## src/rtl/irq_ctrl_multi_if.sv

```systemverilog
// irq_ctrl_multi_if: CPU/config-side bundle of the multi-channel interrupt controller
interface irq_ctrl_multi_if #(
  parameter int NUM_IRQ = 8,
  parameter int ID_W = 3
);
  logic [NUM_IRQ-1:0] irq_in;
  logic               csr_meie;
  logic               cfg_we;
  logic [1:0]         cfg_addr;
  logic [NUM_IRQ-1:0] cfg_wdata;
  logic [NUM_IRQ-1:0] cfg_rdata;
  logic               claim;
  logic               complete;
  logic [ID_W-1:0]    complete_id;
  logic               g_interrupt;
  logic [ID_W-1:0]    irq_id;
  modport master (
    output irq_in, csr_meie, cfg_we, cfg_addr, cfg_wdata, claim, complete, complete_id,
    input  cfg_rdata, g_interrupt, irq_id
  );
  modport slave (
    input  irq_in, csr_meie, cfg_we, cfg_addr, cfg_wdata, claim, complete, complete_id,
    output cfg_rdata, g_interrupt, irq_id
  );
endinterface

```

## src/rtl/irq_ctrl_multi.sv

```systemverilog
// irq_ctrl_multi: synchronised edge/level interrupt sources, fixed priority, claim/complete tracking
module irq_ctrl_multi #(
  parameter int NUM_IRQ = 8,
  parameter int SYNC_STAGES = 2,
  parameter int ID_W = 3
) (
  input logic clk,
  input logic rst,
  irq_ctrl_multi_if.slave bus
);
  logic [SYNC_STAGES-1:0][NUM_IRQ-1:0] r_sync;
  logic [NUM_IRQ-1:0] r_hist, r_en, r_mode, r_pend, r_insvc;
  logic               r_g_int;
  logic [ID_W-1:0]    r_id;
  logic [NUM_IRQ-1:0] w_sync, w_active, w_claim_vec, w_cmp_vec, w_w1c, w_to_edge, w_pend_nxt;
  logic               w_acc, w_wr_en, w_wr_mode, w_wr_pend;
  logic [ID_W-1:0]    w_id;

  assign w_sync    = r_sync[SYNC_STAGES-1];
  assign w_acc     = bus.claim & r_g_int;
  assign w_wr_en   = bus.cfg_we & (bus.cfg_addr == 2'd0);
  assign w_wr_mode = bus.cfg_we & (bus.cfg_addr == 2'd1);
  assign w_wr_pend = bus.cfg_we & (bus.cfg_addr == 2'd2);
  assign w_active  = r_pend & r_en & ~r_insvc;
  // IDs at or above NUM_IRQ shift out of the vector, so they complete nothing
  assign w_claim_vec = w_acc ? NUM_IRQ'(1) << r_id : '0;
  assign w_cmp_vec   = bus.complete ? NUM_IRQ'(1) << bus.complete_id : '0;
  assign w_w1c       = w_wr_pend ? bus.cfg_wdata : '0;
  assign w_to_edge   = w_wr_mode ? bus.cfg_wdata & ~r_mode : '0;
  // edge channels latch rising edges (set beats clear); level channels mirror sync; level->edge starts clean
  assign w_pend_nxt  = ~w_to_edge & ((r_mode & ((w_sync & ~r_hist) | (r_pend & ~(w_w1c | w_claim_vec))))
                                     | (~r_mode & w_sync));

  // lowest active index wins
  always_comb begin
    w_id = '0;
    for (int k = NUM_IRQ - 1; k >= 0; k--) if (w_active[k]) w_id = ID_W'(k);
  end

  // combinational register readback
  always_comb begin
    bus.cfg_rdata = bus.cfg_addr == 2'd0 ? r_en :
                    bus.cfg_addr == 2'd1 ? r_mode :
                    bus.cfg_addr == 2'd2 ? r_pend : r_insvc;
  end

  // synchronisers, channel state and the registered request to the core
  always_ff @(posedge clk or posedge rst) begin
    if (rst) begin
      r_sync  <= '0;
      r_hist  <= '0;
      r_en    <= '0;
      r_mode  <= '0;
      r_pend  <= '0;
      r_insvc <= '0;
      r_g_int <= 1'b0;
      r_id    <= '0;
    end else begin
      r_sync  <= {r_sync[SYNC_STAGES-2:0], bus.irq_in};
      r_hist  <= w_sync;
      r_en    <= w_wr_en ? bus.cfg_wdata : r_en;
      r_mode  <= w_wr_mode ? bus.cfg_wdata : r_mode;
      r_pend  <= w_pend_nxt;
      r_insvc <= (r_insvc & ~w_cmp_vec) | w_claim_vec;
      r_g_int <= bus.csr_meie & |w_active;
      r_id    <= w_id;
    end
  end

  assign bus.g_interrupt = r_g_int;
  assign bus.irq_id      = r_id;
endmodule

```

## src/flat_wrapper.sv

```systemverilog
// flat-port wrapper written by rule: the top's interface ports become plain ports
module irq_ctrl_multi_flat 
#(
  parameter int NUM_IRQ = 8,
  parameter int SYNC_STAGES = 2,
  parameter int ID_W = 3
)
  (clk, rst, bus_irq_in, bus_csr_meie, bus_cfg_we, bus_cfg_addr, bus_cfg_wdata, bus_claim, bus_complete, bus_complete_id, bus_cfg_rdata, bus_g_interrupt, bus_irq_id);
  irq_ctrl_multi_if #(.NUM_IRQ(NUM_IRQ), .ID_W(ID_W)) bus_i ();
  input logic clk;
  input logic rst;
  input wire logic [$bits(bus_i.irq_in)-1:0] bus_irq_in;
  input wire logic [$bits(bus_i.csr_meie)-1:0] bus_csr_meie;
  input wire logic [$bits(bus_i.cfg_we)-1:0] bus_cfg_we;
  input wire logic [$bits(bus_i.cfg_addr)-1:0] bus_cfg_addr;
  input wire logic [$bits(bus_i.cfg_wdata)-1:0] bus_cfg_wdata;
  input wire logic [$bits(bus_i.claim)-1:0] bus_claim;
  input wire logic [$bits(bus_i.complete)-1:0] bus_complete;
  input wire logic [$bits(bus_i.complete_id)-1:0] bus_complete_id;
  output wire logic [$bits(bus_i.cfg_rdata)-1:0] bus_cfg_rdata;
  output wire logic [$bits(bus_i.g_interrupt)-1:0] bus_g_interrupt;
  output wire logic [$bits(bus_i.irq_id)-1:0] bus_irq_id;
  assign bus_i.irq_in = bus_irq_in;
  assign bus_i.csr_meie = bus_csr_meie;
  assign bus_i.cfg_we = bus_cfg_we;
  assign bus_i.cfg_addr = bus_cfg_addr;
  assign bus_i.cfg_wdata = bus_cfg_wdata;
  assign bus_i.claim = bus_claim;
  assign bus_i.complete = bus_complete;
  assign bus_i.complete_id = bus_complete_id;
  assign bus_cfg_rdata = bus_i.cfg_rdata;
  assign bus_g_interrupt = bus_i.g_interrupt;
  assign bus_irq_id = bus_i.irq_id;
  irq_ctrl_multi #(.NUM_IRQ(NUM_IRQ), .SYNC_STAGES(SYNC_STAGES), .ID_W(ID_W)) u_core (.clk(clk), .rst(rst), .bus(bus_i));
endmodule
```

## config.mk

```make
export PLATFORM = asap7
export DESIGN_NAME = irq_ctrl_multi_flat
export DESIGN_NICKNAME = d
export VERILOG_FILES = /design/src/rtl/irq_ctrl_multi_if.sv /design/src/rtl/irq_ctrl_multi.sv /design/src/flat_wrapper.sv
export SDC_FILE = /design/constraint.sdc
export NUM_CORES = 1
export LEC_CHECK = 0
export ABC_CLOCK_PERIOD_IN_PS = 310
export BUFFER_PORTS_ARGS = -buffer_cell BUFx2_ASAP7_75t_R
export CAP_MARGIN = 20
export CORE_UTILIZATION = 63
export CORNER = BC
export CTS_BUF_LIST = BUFx4_ASAP7_75t_R BUFx8_ASAP7_75t_R BUFx16f_ASAP7_75t_R
export DETAILED_ROUTE_END_ITERATION = 8
export GPL_TIMING_DRIVEN = 0
export MAX_ROUTING_LAYER = M5
export PLACE_DENSITY = 0.87
export SLEW_MARGIN = 5
export SYNTH_ARGS = -nofsm -noshare
export SYNTH_HDL_FRONTEND = slang
export SYNTH_SLANG_ARGS = --single-unit
```

## constraint.sdc

```tcl
# times in ps, capacitances in fF
create_clock -name clk -period 310 [get_ports clk]
set_input_delay 46.5 -clock clk [delete_from_list [all_inputs] [get_ports clk]]
set_output_delay 46.5 -clock clk [all_outputs]
set_load 3 [all_outputs]
```

### After elaboration in Yosys (flattened, before gate mapping)

Index checks and enable logic that the tools add are counted.
Widths: inputs -> output; s select.

* equality and inequality tests: 2
* shift operators: 2
* multiplexer cells: 15
* bitwise gates (word level): 24
* reductions and logical operators: 2

Operators by type and width (number)
* $and 8x8->8: 9
* $mux 8: 7
* $not 8->8: 6
* $or 8x8->8: 4
* $mux 3: 8
* $shl 1x3->8 const A: 2
* $reduce_or 8->1: 1
* $and 1x1->1: 5
* $eq 2x1->1 const B: 1
* $eq 2x2->1 const B: 1
* $logic_not 2->1: 1

* register bits after elaboration: 60
* output and inout bits: 12

### Logic depth before layout (Yosys ltp)

Gate-level depths: netlist of the first run.

* word-level depth: 10
* depth in mapped cells: 7
* mapped depth without buffers: 5

### Least setup slack after synthesis of the first run

No wires, ideal clock.

* path type: input -> output
* start: input port bus_cfg_addr[0]
* end: output port bus_cfg_rdata[1]
* arrival time: 134.7 ps
* data required time: 263.5 ps
* setup slack: 128.8 ps
* cell stages on the path: 5
* path buffers: 2
* cell sequence: BUFx6f > BUFx3 > NAND2x1 > OA211x2 > AO21x1

* cells in the longest elaborated chain, start to end: 4
* elaborated cells on any way between the ends: 6

RTL lines
* start, declared: RTL line flat_wrapper.sv:15 `input wire logic [$bits(bus_i.cfg_addr)-1:0] bus_cfg_addr;`
* $eq 2x2->1: RTL line irq_ctrl_multi.sv:44 `bus.cfg_addr == 2'd2 ? r_pend : r_insvc;`
* $mux 8: RTL line irq_ctrl_multi.sv:44
* $mux 8: RTL line irq_ctrl_multi.sv:43 `bus.cfg_addr == 2'd1 ? r_mode :`
* $mux 8 (*): RTL line irq_ctrl_multi.sv:42 `bus.cfg_rdata = bus.cfg_addr == 2'd0 ? r_en :`
* end, declared: RTL line flat_wrapper.sv:20 `output wire logic [$bits(bus_i.cfg_rdata)-1:0] bus_cfg_rdata;`

Every way passes the cells marked *; elsewhere a longest branch is shown, timed or not.

### Worst setup path in the final report of the first run

* start: register u_core.r_mode[0]
* end: output port bus_cfg_rdata[0]

* cells in the longest elaborated chain, start to end: 2

RTL lines
* start, declared: RTL line irq_ctrl_multi.sv:12 `logic [NUM_IRQ-1:0] r_hist, r_en, r_mode, r_pend, r_insvc;`
* start signal, assigned: RTL line irq_ctrl_multi.sv:62 `r_mode <= w_wr_mode ? bus.cfg_wdata : r_mode;`
* $mux 8: RTL line irq_ctrl_multi.sv:43
* $mux 8: RTL line irq_ctrl_multi.sv:42

No other way between the ends.

==> impl_results.md, run 1 <==
- TNS Setup: 0 ps
- Setup crit start kind: flip-flop
- Worst-path fanout max: 5
- Syn Inst Count: 279
- Initial Util: 66.0%
- Maximum vdd drop: 4220 uV
- Max Slew Vio Count: 0
- Root Driver: BUFx4
- FF+latch count, synth: 60
- Main combinational cell family by area after synthesis: compound AO/OA/AOI/OAI gates
- Share of cells above drive strength 1: 27.1%
- Antenna Cells: 0
- Syn avg cell area: 0.150 um^2
- Internal power: 561 uW
- Clock Power Share: 22.5%
- GRT Util Overall: 13.9%
- Adder-cell share of the synthesized area: 0%
- Pwr Total: 863 uW
- Clock sink count: 60
- F_max: 4550 MHz
- RR Startpoint: u_core.bus.irq_id[1]
- Vias in the first global route: 2896
- Final #Nets: 422
- Sequential Power Share: 44.5%
- Die H: 10.1 um
- Post-synthesis xor/xnor area fraction: 0%
- Fillers: 325
- Clock tree buffer depth: 2
- Largest net degree at the start of global routing: 36
- Die Area: 103 um^2
- Power density cells: 16900 mW/mm^2
- M4 wire length: 107 um
- Finished Core Util: 80.6%
- Rel. slew slack: 71.7%
- Synthesis-to-finish area growth: 22.2%
- Top-Level Pins: 39
- Outcome: finished, final reports clean
- Grt total ovfl: 0
- Switching share of power: 34.9%
- Wire length per cell: 1.81 um
- Routed wire length: 825 um
- WL M3: 407 um
- GP Congestion: 0.638
- DRT Pass-1 Iters: 4
- Cell area after synthesis: 41.8 um^2
- Die width: 10.1 um
- H-tree depth: 3
- Worst skew pair latency: 45 ps
- First-pass GRT wire length: 1340 um
- Post-CTS Setup Bufs: 0
- ANT nets after route: 0
- # setup viols final: 0
- Tightest Pin Transition: 90.5 ps
- Hold Vio Cnt, Final: 0
- Startpoint of the worst hold path: bus_irq_in[7]
- Worst hold endpoint: u_core.r_sync[7]
- Setup Skew: 2.85 ps
- RR Endpoint: u_core.r_pend[6]
- Clk slew on worst S/H paths: 15 ps
- CP arrival: 173 ps
- Leakage: 0.0233 uW
- Sw power: 301 uW
- Rows: 29
- Comb power frac: 33.0%
- DR vias/cell: 6.58
- Placed insts: 434
- Max Used Layer: M5
- Flop-to-flop setup slack: 148 ps
- Worst hold stages: 2
- Residual DRC: 0
- WL M2: 283 um
- Initial DRC Count: 62
- Ys Warns: 1
- Core area: 63.4 um^2
- R2r worst-path depth: 5
- Cts bufs inserted: 9
- Tmin final: 220 ps
- Compound-Gate Fraction of Synth Area: 19.2%
- Non-Filler Instances: 457
- Part of the Yosys area used for sequential elements: 54.4%
- Vias: 3006
- Tcrit/Tclk final: 70.9%
- HP Class: in2reg
- RSZ-0062 raised after global routing: no
- TritonCTS clock tree: built
- Post-synth cell types: 27
- Detailed placer's ending HPWL: 600 um
- Port Buffers: 37
- CP required: 264 ps
- Endpoint type of the worst setup path: primary output
- MaxCap Viol Count: 0
- Simple-gate share of the synthesized area: 18.1%
- Setup CP Type: reg2out
- Commonest non-fill, non-tap cells in the layout: DFFASRHQNx1, TIEHIx1, BUFx2
-- area by class of cell --
type | instances | area, um^2 | share of cell area, %
repair buffers | 46 | 3.60 | 7.05
clock buffers | 12 | 1.22 | 2.40
tie cells | 60 | 2.62 | 5.13
inverters | 51 | 2.30 | 4.51
multi-input cells | 158 | 15.6 | 30.5
well taps | 58 | 1.69 | 3.31
flip-flops and latches | 60 | 22.7 | 44.5
plain buffers | 9 | 1.17 | 2.28
clock inverters | 3 | 0.175 | 0.342
-- stage by stage --
| stage | hold slack [ps] | cell area (um^2) | setup WS, ps |
|---|---|---|---|
| after global routing | 8.81 | 51.1 | 86.7 |
| after CTS | 10.5 | 51.1 | 91.6 |
| final | 10.8 | 51.1 | 90.3 |
| after detailed placement | 31.2 | 49.1 | 110 |
| after floorplan | 30.8 | 44.4 | 129 |
| after global placement | 30.9 | 48.8 | 112 |
-- state kept, by name (all words and copies together), names as in the netlist --
signal / cells
u_core.bus.g_interrupt: 1
u_core.bus.irq_id: 3
u_core.r_en: 8
u_core.r_hist: 8
u_core.r_insvc: 8
u_core.r_mode: 8
u_core.r_pend: 8
u_core.r_sync: 8
u_core.w_sync: 8
-- cell usage after synthesis, drive strengths merged --
library cell,count,area share (%)
NAND2,24,5.0
OA211,9,2.5
AND2,3,0.63
DFFASRHQN,60,54
AO21,24,5.0
OR3,15,3.1
OR5,1,0.28
TIEHI,1,0.10
OAI21,16,4.5
BUF,9,2.8
AO32,7,2.0
AND4,5,1.2
AO22,1,0.31
AOI211,1,0.42
OR2,1,0.21
AND3,14,3.0
INV,51,5.5
NAND3,2,0.77
OA33,1,0.35
OR4,8,2.0
NOR2,9,1.9
OA21,17,4.1
-- per-layer routing --
| layer | GRT usage (%) | up-vias |
|---|---|---|
| M7 | - | - |
| M6 | - | 0 |
| M5 | 3.85 | 0 |
| M4 | 2.96 | 32 |
| M3 | 21.1 | 225 |
| M2 | 24.5 | 1635 |
| M1 | - | 1114 |
-- worst max path at each step --
stage / slack (ps) / to / start
final: 90 / bus_cfg_rdata[0] / u_core.r_mode[0]
after global routing: 87 / bus_cfg_rdata[0] / u_core.r_mode[0]
after CTS: 92 / bus_cfg_rdata[0] / u_core.r_mode[0]
after detailed placement: 110 / bus_cfg_rdata[5] / bus_cfg_addr[0]
after global placement: 112 / bus_cfg_rdata[6] / bus_cfg_addr[0]
after floorplan: 129 / bus_cfg_rdata[1] / bus_cfg_addr[0]
-- power by group through the flow --
stage / Clock, uW / Combinational, uW / Sequential (uW)
2_1_floorplan: 0 / 229 / 382
3_3_place_gp: 0 / 273 / 389
3_5_place_dp: 0 / 280 / 389
4_1_cts: 194 / 283 / 383
5_1_grt: 204 / 296 / 386
6_report: 194 / 285 / 384
-- critical path, cell delays in order (launching register included) --
cell and delay [ps]:
DFFASRHQNx1 58, NAND2x1 9, OA211x2 26, AO21x1 17, BUFx2 17
-- timing repair --
item | in CTS | in global routing
resized for setup | 0 | 0
hold endpoints to repair | 8 | 0
hold buffers | 8 | 0
-- cell families (layout without fill, tap and decap cells) --
logic type | count (synthesis) | count (layout)
buf+inv | 60 | 121
flops | 60 | 60
simple gates | 82 | 82
other cells | 1 | 60
compound gates | 76 | 76
Power figures use the tool's default switching activity.
==> run 2: changes to the inputs <==
--- a/config.mk
+++ b/config.mk
@@ -5,16 +5,17 @@
 export SDC_FILE = /design/constraint.sdc
 export NUM_CORES = 1
 export LEC_CHECK = 0
-export ABC_CLOCK_PERIOD_IN_PS = 310
+export ABC_AREA = 1
+export ABC_CLOCK_PERIOD_IN_PS = 200
 export BUFFER_PORTS_ARGS = -buffer_cell BUFx2_ASAP7_75t_R
 export CAP_MARGIN = 20
-export CORE_UTILIZATION = 63
+export CORE_UTILIZATION = 53
 export CORNER = BC
 export CTS_BUF_LIST = BUFx4_ASAP7_75t_R BUFx8_ASAP7_75t_R BUFx16f_ASAP7_75t_R
 export DETAILED_ROUTE_END_ITERATION = 8
 export GPL_TIMING_DRIVEN = 0
 export MAX_ROUTING_LAYER = M5
-export PLACE_DENSITY = 0.87
+export PLACE_DENSITY = 0.78
 export SLEW_MARGIN = 5
 export SYNTH_ARGS = -nofsm -noshare
 export SYNTH_HDL_FRONTEND = slang
==> constraint.sdc (replaced) <==
# times in ps, capacitances in fF
create_clock -name clk -period 200 [get_ports clk]
set_input_delay 30 -clock clk [delete_from_list [all_inputs] [get_ports clk]]
set_output_delay 30 -clock clk [all_outputs]
set_load 3 [all_outputs]
==> impl_results.md, run 2 <==
- Outcome: finished, final reports clean
- Synth area leader: DFFASRHQNx1
- RR Startpoint: u_core.r_pend[1]
- MaxCap Viol Count: 0
- Syn Inst Count: 290
- Top-Level Pins: 39
- Worst skew pair latency: 46 ps
- Tcrit/Tclk final: 97.3%
- Syn avg cell area: 0.149 um^2
- Hold Vio Cnt, Final: 0
- Maximum vdd drop: 7330 uV
- Setup crit start kind: flip-flop
- Setup CP Type: reg2out
- TritonCTS clock tree: built
- Clock sink count: 60
- Synth top cells by count: DFFASRHQNx1, INVx1, NAND2x1, AO21x1, NOR2x1
- Leakage: 0.0232 uW
- Cell area after synthesis: 43.3 um^2
- DR vias/cell: 6.26
- Die width: 11.0 um
- FF+latch count, synth: 60
- Worst setup startpoint: u_core.r_mode[3]
- Crit-path max cell delay: 44 ps
- Core area: 79.9 um^2
- Synth top area share: 52.5%
- HP Class: in2async
- Main synth FF type: DFFASRHQNx1
- Area post-placement: 50.8 um^2
- Cell Chain, Critical Path: INVx1 -> AO21x1 -> AO32x1 -> BUFx2
- Most area-consuming cells after synthesis: DFFASRHQNx1, NAND2x1, INVx1
- Share of cells above drive strength 1: 25.4%
- RSZ-0062 raised after global routing: no
- GRT Util Overall: 11.8%
- Rel. slew slack: 70.0%
- Residual DRC: 0
- Routed wire length: 843 um
- Power density cells: 23300 mW/mm^2
- # setup viols final: 0
- Tightest Pin Transition: 95.8 ps
- Finished Core Util: 67.4%
- Part of the Yosys area used for sequential elements: 52.5%
- Post-synth cell types: 23
- Rows: 33
- Synthesis-to-finish area growth: 24.3%
- DRT Pass-1 Iters: 4
- Final Cell Area: 53.9 um^2
- Port Buffers: 36
- Initial DRC Count: 78
- Final #Nets: 444
- TNS Setup: 0 ps
- Root Driver: BUFx4
- CP arrival: 165 ps
- Worst-path fanout max: 4
- Cts bufs inserted: 9
- Vias: 3048
- CP max stage cell: DFFASRHQNx1
- Vias in the first global route: 2886
- GP Congestion: 0.608
- Grt total ovfl: 0
- Placed insts: 452
- Endpoint type of the worst setup path: primary output
- First-pass GRT wire length: 1380 um
- Max Slew Vio Count: 0
- Initial Util: 54.3%
- Clk slew on worst S/H paths: 15 ps
- Top-count cell post-synth: DFFASRHQNx1
- Wire length per cell: 1.73 um
- H-tree depth: 3
- F_max: 5140 MHz
- ANT nets after route: 0
- Clock tree buffer depth: 2
- Tmin final: 195 ps
- Synth async-reset ratio: 100%
- Setup Skew: 3.17 ps
- Commonest non-fill, non-tap cells in the layout: DFFASRHQNx1, TIEHIx1, BUFx2
- Die H: 11.0 um
- Ys Warns: 1
- CP required: 170 ps
- Antenna Cells: 0
- Die Area: 122 um^2
- Largest net degree at the start of global routing: 36
- Non-Filler Instances: 487
- Detailed placer's ending HPWL: 618 um
[run 2: changes by cell type after synthesis, sizes merged, moves of 8 or more]
| cell | before | now |
|---|---|---|
| OA211 | 9 | 0 |
| NOR2 | 9 | 26 |
| INV | 51 | 61 |
| OR3 | 15 | 0 |
| NAND2 | 24 | 38 |
| OR4 | 8 | 0 |
[run 2: final timing paths]
kind	endpoint	slack, ps	depth (start not counted)
worst max-delay path	bus_cfg_rdata[3]	5	4
worst min-delay path	u_core.r_sync[5]	0.07	2
worst max register to register	u_core.bus.irq_id[2]	58	5
worst min register to register	u_core.w_sync[4]	31	1
max in group asynchronous	u_core.bus.irq_id[1]	139	3
min in group clk	u_core.r_sync[2]	6	3
[run 2: cell type report]
type,count,area [um^2]
tie,60,2.62
sequential,60,22.7
fill,420,26.0
clock inverter,3,0.175
timing repair buffer,57,4.46
inverter,61,2.90
tap,66,1.92
clock buffer,12,1.22
multi-input combinational,163,16.9
buffer,5,0.933
[run 2: per-layer routing]
layer	vias up	wire length [um]	global-route usage, %
M7	-	0	-
M6	0	0	-
M5	0	25	3.07
M4	31	101	2.17
M3	213	422	18.1
M2	1667	293	21.2
M1	1137	-	-
[run 2: per-stage QoR]
step	hold WS [ps]	power [uW]	worst slack, ps
2_1_floorplan	20.0	857	37.1
4_1_cts	2.50	1250	1.45
3_5_place_dp	31.1	941	4.52
5_1_grt	0.750	1300	0.787
3_3_place_gp	30.9	931	5.26
6_report	0.0714	1250	5.45
[run 2: critical path, delay by kind of cell (launching register included)]
family | cells | cell delay [ps]
buffers and inverters | 2 | 33
AO/OA/AOI/OAI | 2 | 42
flip-flops | 1 | 44
[run 2: cells by family after synthesis]
kind of cell / after synthesis / share of synthesized area (%)
buf+inv: 66 / 8.61
flops: 60 / 52.5
simple gates: 89 / 19.8
compound gates: 74 / 19.0
other cells: 1 / 0.101
[run 2: what timing repair did]
action / 4_1_cts / 5_1_grt
resized for setup: 0 / 8
hold buffers: 17 / 0
setup buffers: 1 / 2
hold endpoints to repair: 9 / 0
setup endpoints to repair: 1 / 8
[run 2: report_power, final]
group	switching, uW	total (uW)	internal (uW)
clock	156	303	147
sequential	87.5	566	479
combinational	215	386	172
total	458	1250	797
==> run 3: changes to the inputs <==
--- a/config.mk
+++ b/config.mk
@@ -6,16 +6,16 @@
 export NUM_CORES = 1
 export LEC_CHECK = 0
 export ABC_AREA = 1
-export ABC_CLOCK_PERIOD_IN_PS = 200
+export ABC_CLOCK_PERIOD_IN_PS = 220
 export BUFFER_PORTS_ARGS = -buffer_cell BUFx2_ASAP7_75t_R
 export CAP_MARGIN = 20
-export CORE_UTILIZATION = 53
+export CORE_UTILIZATION = 58
 export CORNER = BC
 export CTS_BUF_LIST = BUFx4_ASAP7_75t_R BUFx8_ASAP7_75t_R BUFx16f_ASAP7_75t_R
 export DETAILED_ROUTE_END_ITERATION = 8
 export GPL_TIMING_DRIVEN = 0
 export MAX_ROUTING_LAYER = M5
-export PLACE_DENSITY = 0.78
+export PLACE_DENSITY_LB_ADDON = 0.05
 export SLEW_MARGIN = 5
 export SYNTH_ARGS = -nofsm -noshare
 export SYNTH_HDL_FRONTEND = slang
==> constraint.sdc (replaced) <==
# times in ps, capacitances in fF
create_clock -name clk -period 220 [get_ports clk]
set_input_delay 33 -clock clk [delete_from_list [all_inputs] [get_ports clk]]
set_output_delay 33 -clock clk [all_outputs]
set_load 3 [all_outputs]
==> impl_results.md, run 3 (synthesis gave the netlist of run 2 again) <==
- Clock sink count: 60
- Setup Skew: 2.82 ps
- Share of cells above drive strength 1: 23.2%
- WL M3: 411 um
- Rows: 31
- Die Area: 113 um^2
- Endpoint type of the worst setup path: primary output
- Tightest Pin Transition: 126 ps
- Final worst slack: 11.4 ps
- Non-Filler Instances: 480
- RR Startpoint: u_core.r_pend[1]
- Detailed placer's ending HPWL: 612 um
- RSZ-0062 raised after global routing: no
- CP arrival: 176 ps
- Worst slack at placement: 18.3 ps
- GRT Util Overall: 12.8%
- RR Endpoint: u_core.bus.irq_id[2]
- Flop-to-flop setup slack: 78 ps
- Maximum vdd drop: 5830 uV
- Worst hold margin: 9.56 ps
- TritonCTS clock tree: built
- WL M2: 304 um
- Routed wire length: 838 um
- Startpoint of the worst hold path: bus_irq_in[0]
- First-pass GRT wire length: 1370 um
- GP Congestion: 0.626
- Die H: 10.6 um
- Core area: 71.9 um^2
- Die width: 10.6 um
- Residual DRC: 0
- Max Used Layer: M5
- Leakage: 0.0229 uW
- # setup viols final: 0
- Hold Vio Cnt, Final: 0
- HP Class: in2reg
- Max Slew Vio Count: 0
- TNS Setup: 0 ps
- PostCTS Resize Cnt: 0
- Largest net degree at the start of global routing: 39
- Rel. slew slack: 60.5%
- ANT nets after route: 0
- Antenna Cells: 0
- Post-CTS Setup Bufs: 0
- DR vias/cell: 6.29
- Worst-path fanout max: 10
- R2r worst-path depth: 5
- Final #Nets: 441
- Tmin final: 209 ps
- Root Driver: BUFx4
- Worst skew pair latency: 45 ps
- Reg area: 22.7 um^2
- Commonest non-fill, non-tap cells in the layout: DFFASRHQNx1, TIEHIx1, INVx1
- Fillers: 374
- Placed insts: 448
- Vias: 3018
- Power density cells: 21700 mW/mm^2
- F_max: 4790 MHz
- MaxCap Viol Count: 0
- Outcome: finished, final reports clean
- Vias in the first global route: 2874
- Synthesis-to-finish area growth: 23.5%
- Clk slew on worst S/H paths: 15 ps
- Wire length per cell: 1.75 um
- Tcrit/Tclk final: 94.8%
- CP required: 187 ps
- Setup CP Type: in2out
- M4 wire length: 98 um
- CTS hold repair buffers: 17
- Multi-input gate area: 16.8 um^2
- Initial Util: 60.3%
- Setup crit start kind: input pin
- Worst hold stages: 3
- Top-Level Pins: 39
- Port Buffers: 36
- Initial DRC Count: 61
- Clock tree buffer depth: 2
- H-tree depth: 3
- Grt total ovfl: 0
- Worst hold endpoint: u_core.r_sync[0]
- Cts bufs inserted: 9
- DRT Pass-1 Iters: 3
-- run 3: layer usage --
layer	GRT usage, %	vias to the layer above
M7	-	-
M5	3.19	0
M6	-	0
M3	19.4	198
M2	23.2	1664
M1	-	1131
M4	2.42	25
-- run 3: layout make-up --
type,instances,area share (%)
Buffer,5,1.74
Clock buffer,13,2.75
Clock inverter,2,0.218
Inverter,61,5.26
Multi-Input combinational cell,163,31.4
Sequential cell,60,42.5
Tap cell,62,3.38
Tie cell,60,4.90
Timing Repair Buffer,54,7.82
-- run 3: critical path, stage by stage --
cell and delay, ps:
BUFx12f 11, INVx3 11, NOR2x2 22, NOR2x1 35, NAND2x1 16, AO32x1 21, BUFx2 18
-- run 3: per-stage QoR --
stage | utilization, % | instance area [um^2] | power [uW]
after floorplan | - | 45.9 | 779
after global placement | 70.1 | 50.3 | 847
after detailed placement | 70.5 | 50.7 | 855
after CTS | 74.5 | 53.5 | 1160
after global routing | 74.5 | 53.5 | 1200
final | 74.5 | 53.5 | 1160
-- run 3: power breakdown --
group,total (uW),internal [uW],switching [uW]
clock,304,162,142
combinational,341,148,192
sequential,515,435,79.6
total,1160,745,414
-- run 3: worst max-delay path by stage --
stage | from | endpoint | depth (start not counted)
finish | bus_cfg_addr[1] | bus_cfg_rdata[4] | 7
global route | bus_cfg_addr[1] | bus_cfg_rdata[4] | 7
CTS | u_core.r_insvc[7] | bus_cfg_rdata[7] | 5
detailed placement | bus_cfg_addr[1] | bus_cfg_rdata[2] | 7
global placement | bus_cfg_addr[1] | bus_cfg_rdata[2] | 7
floorplan | bus_cfg_addr[1] | bus_cfg_rdata[1] | 6
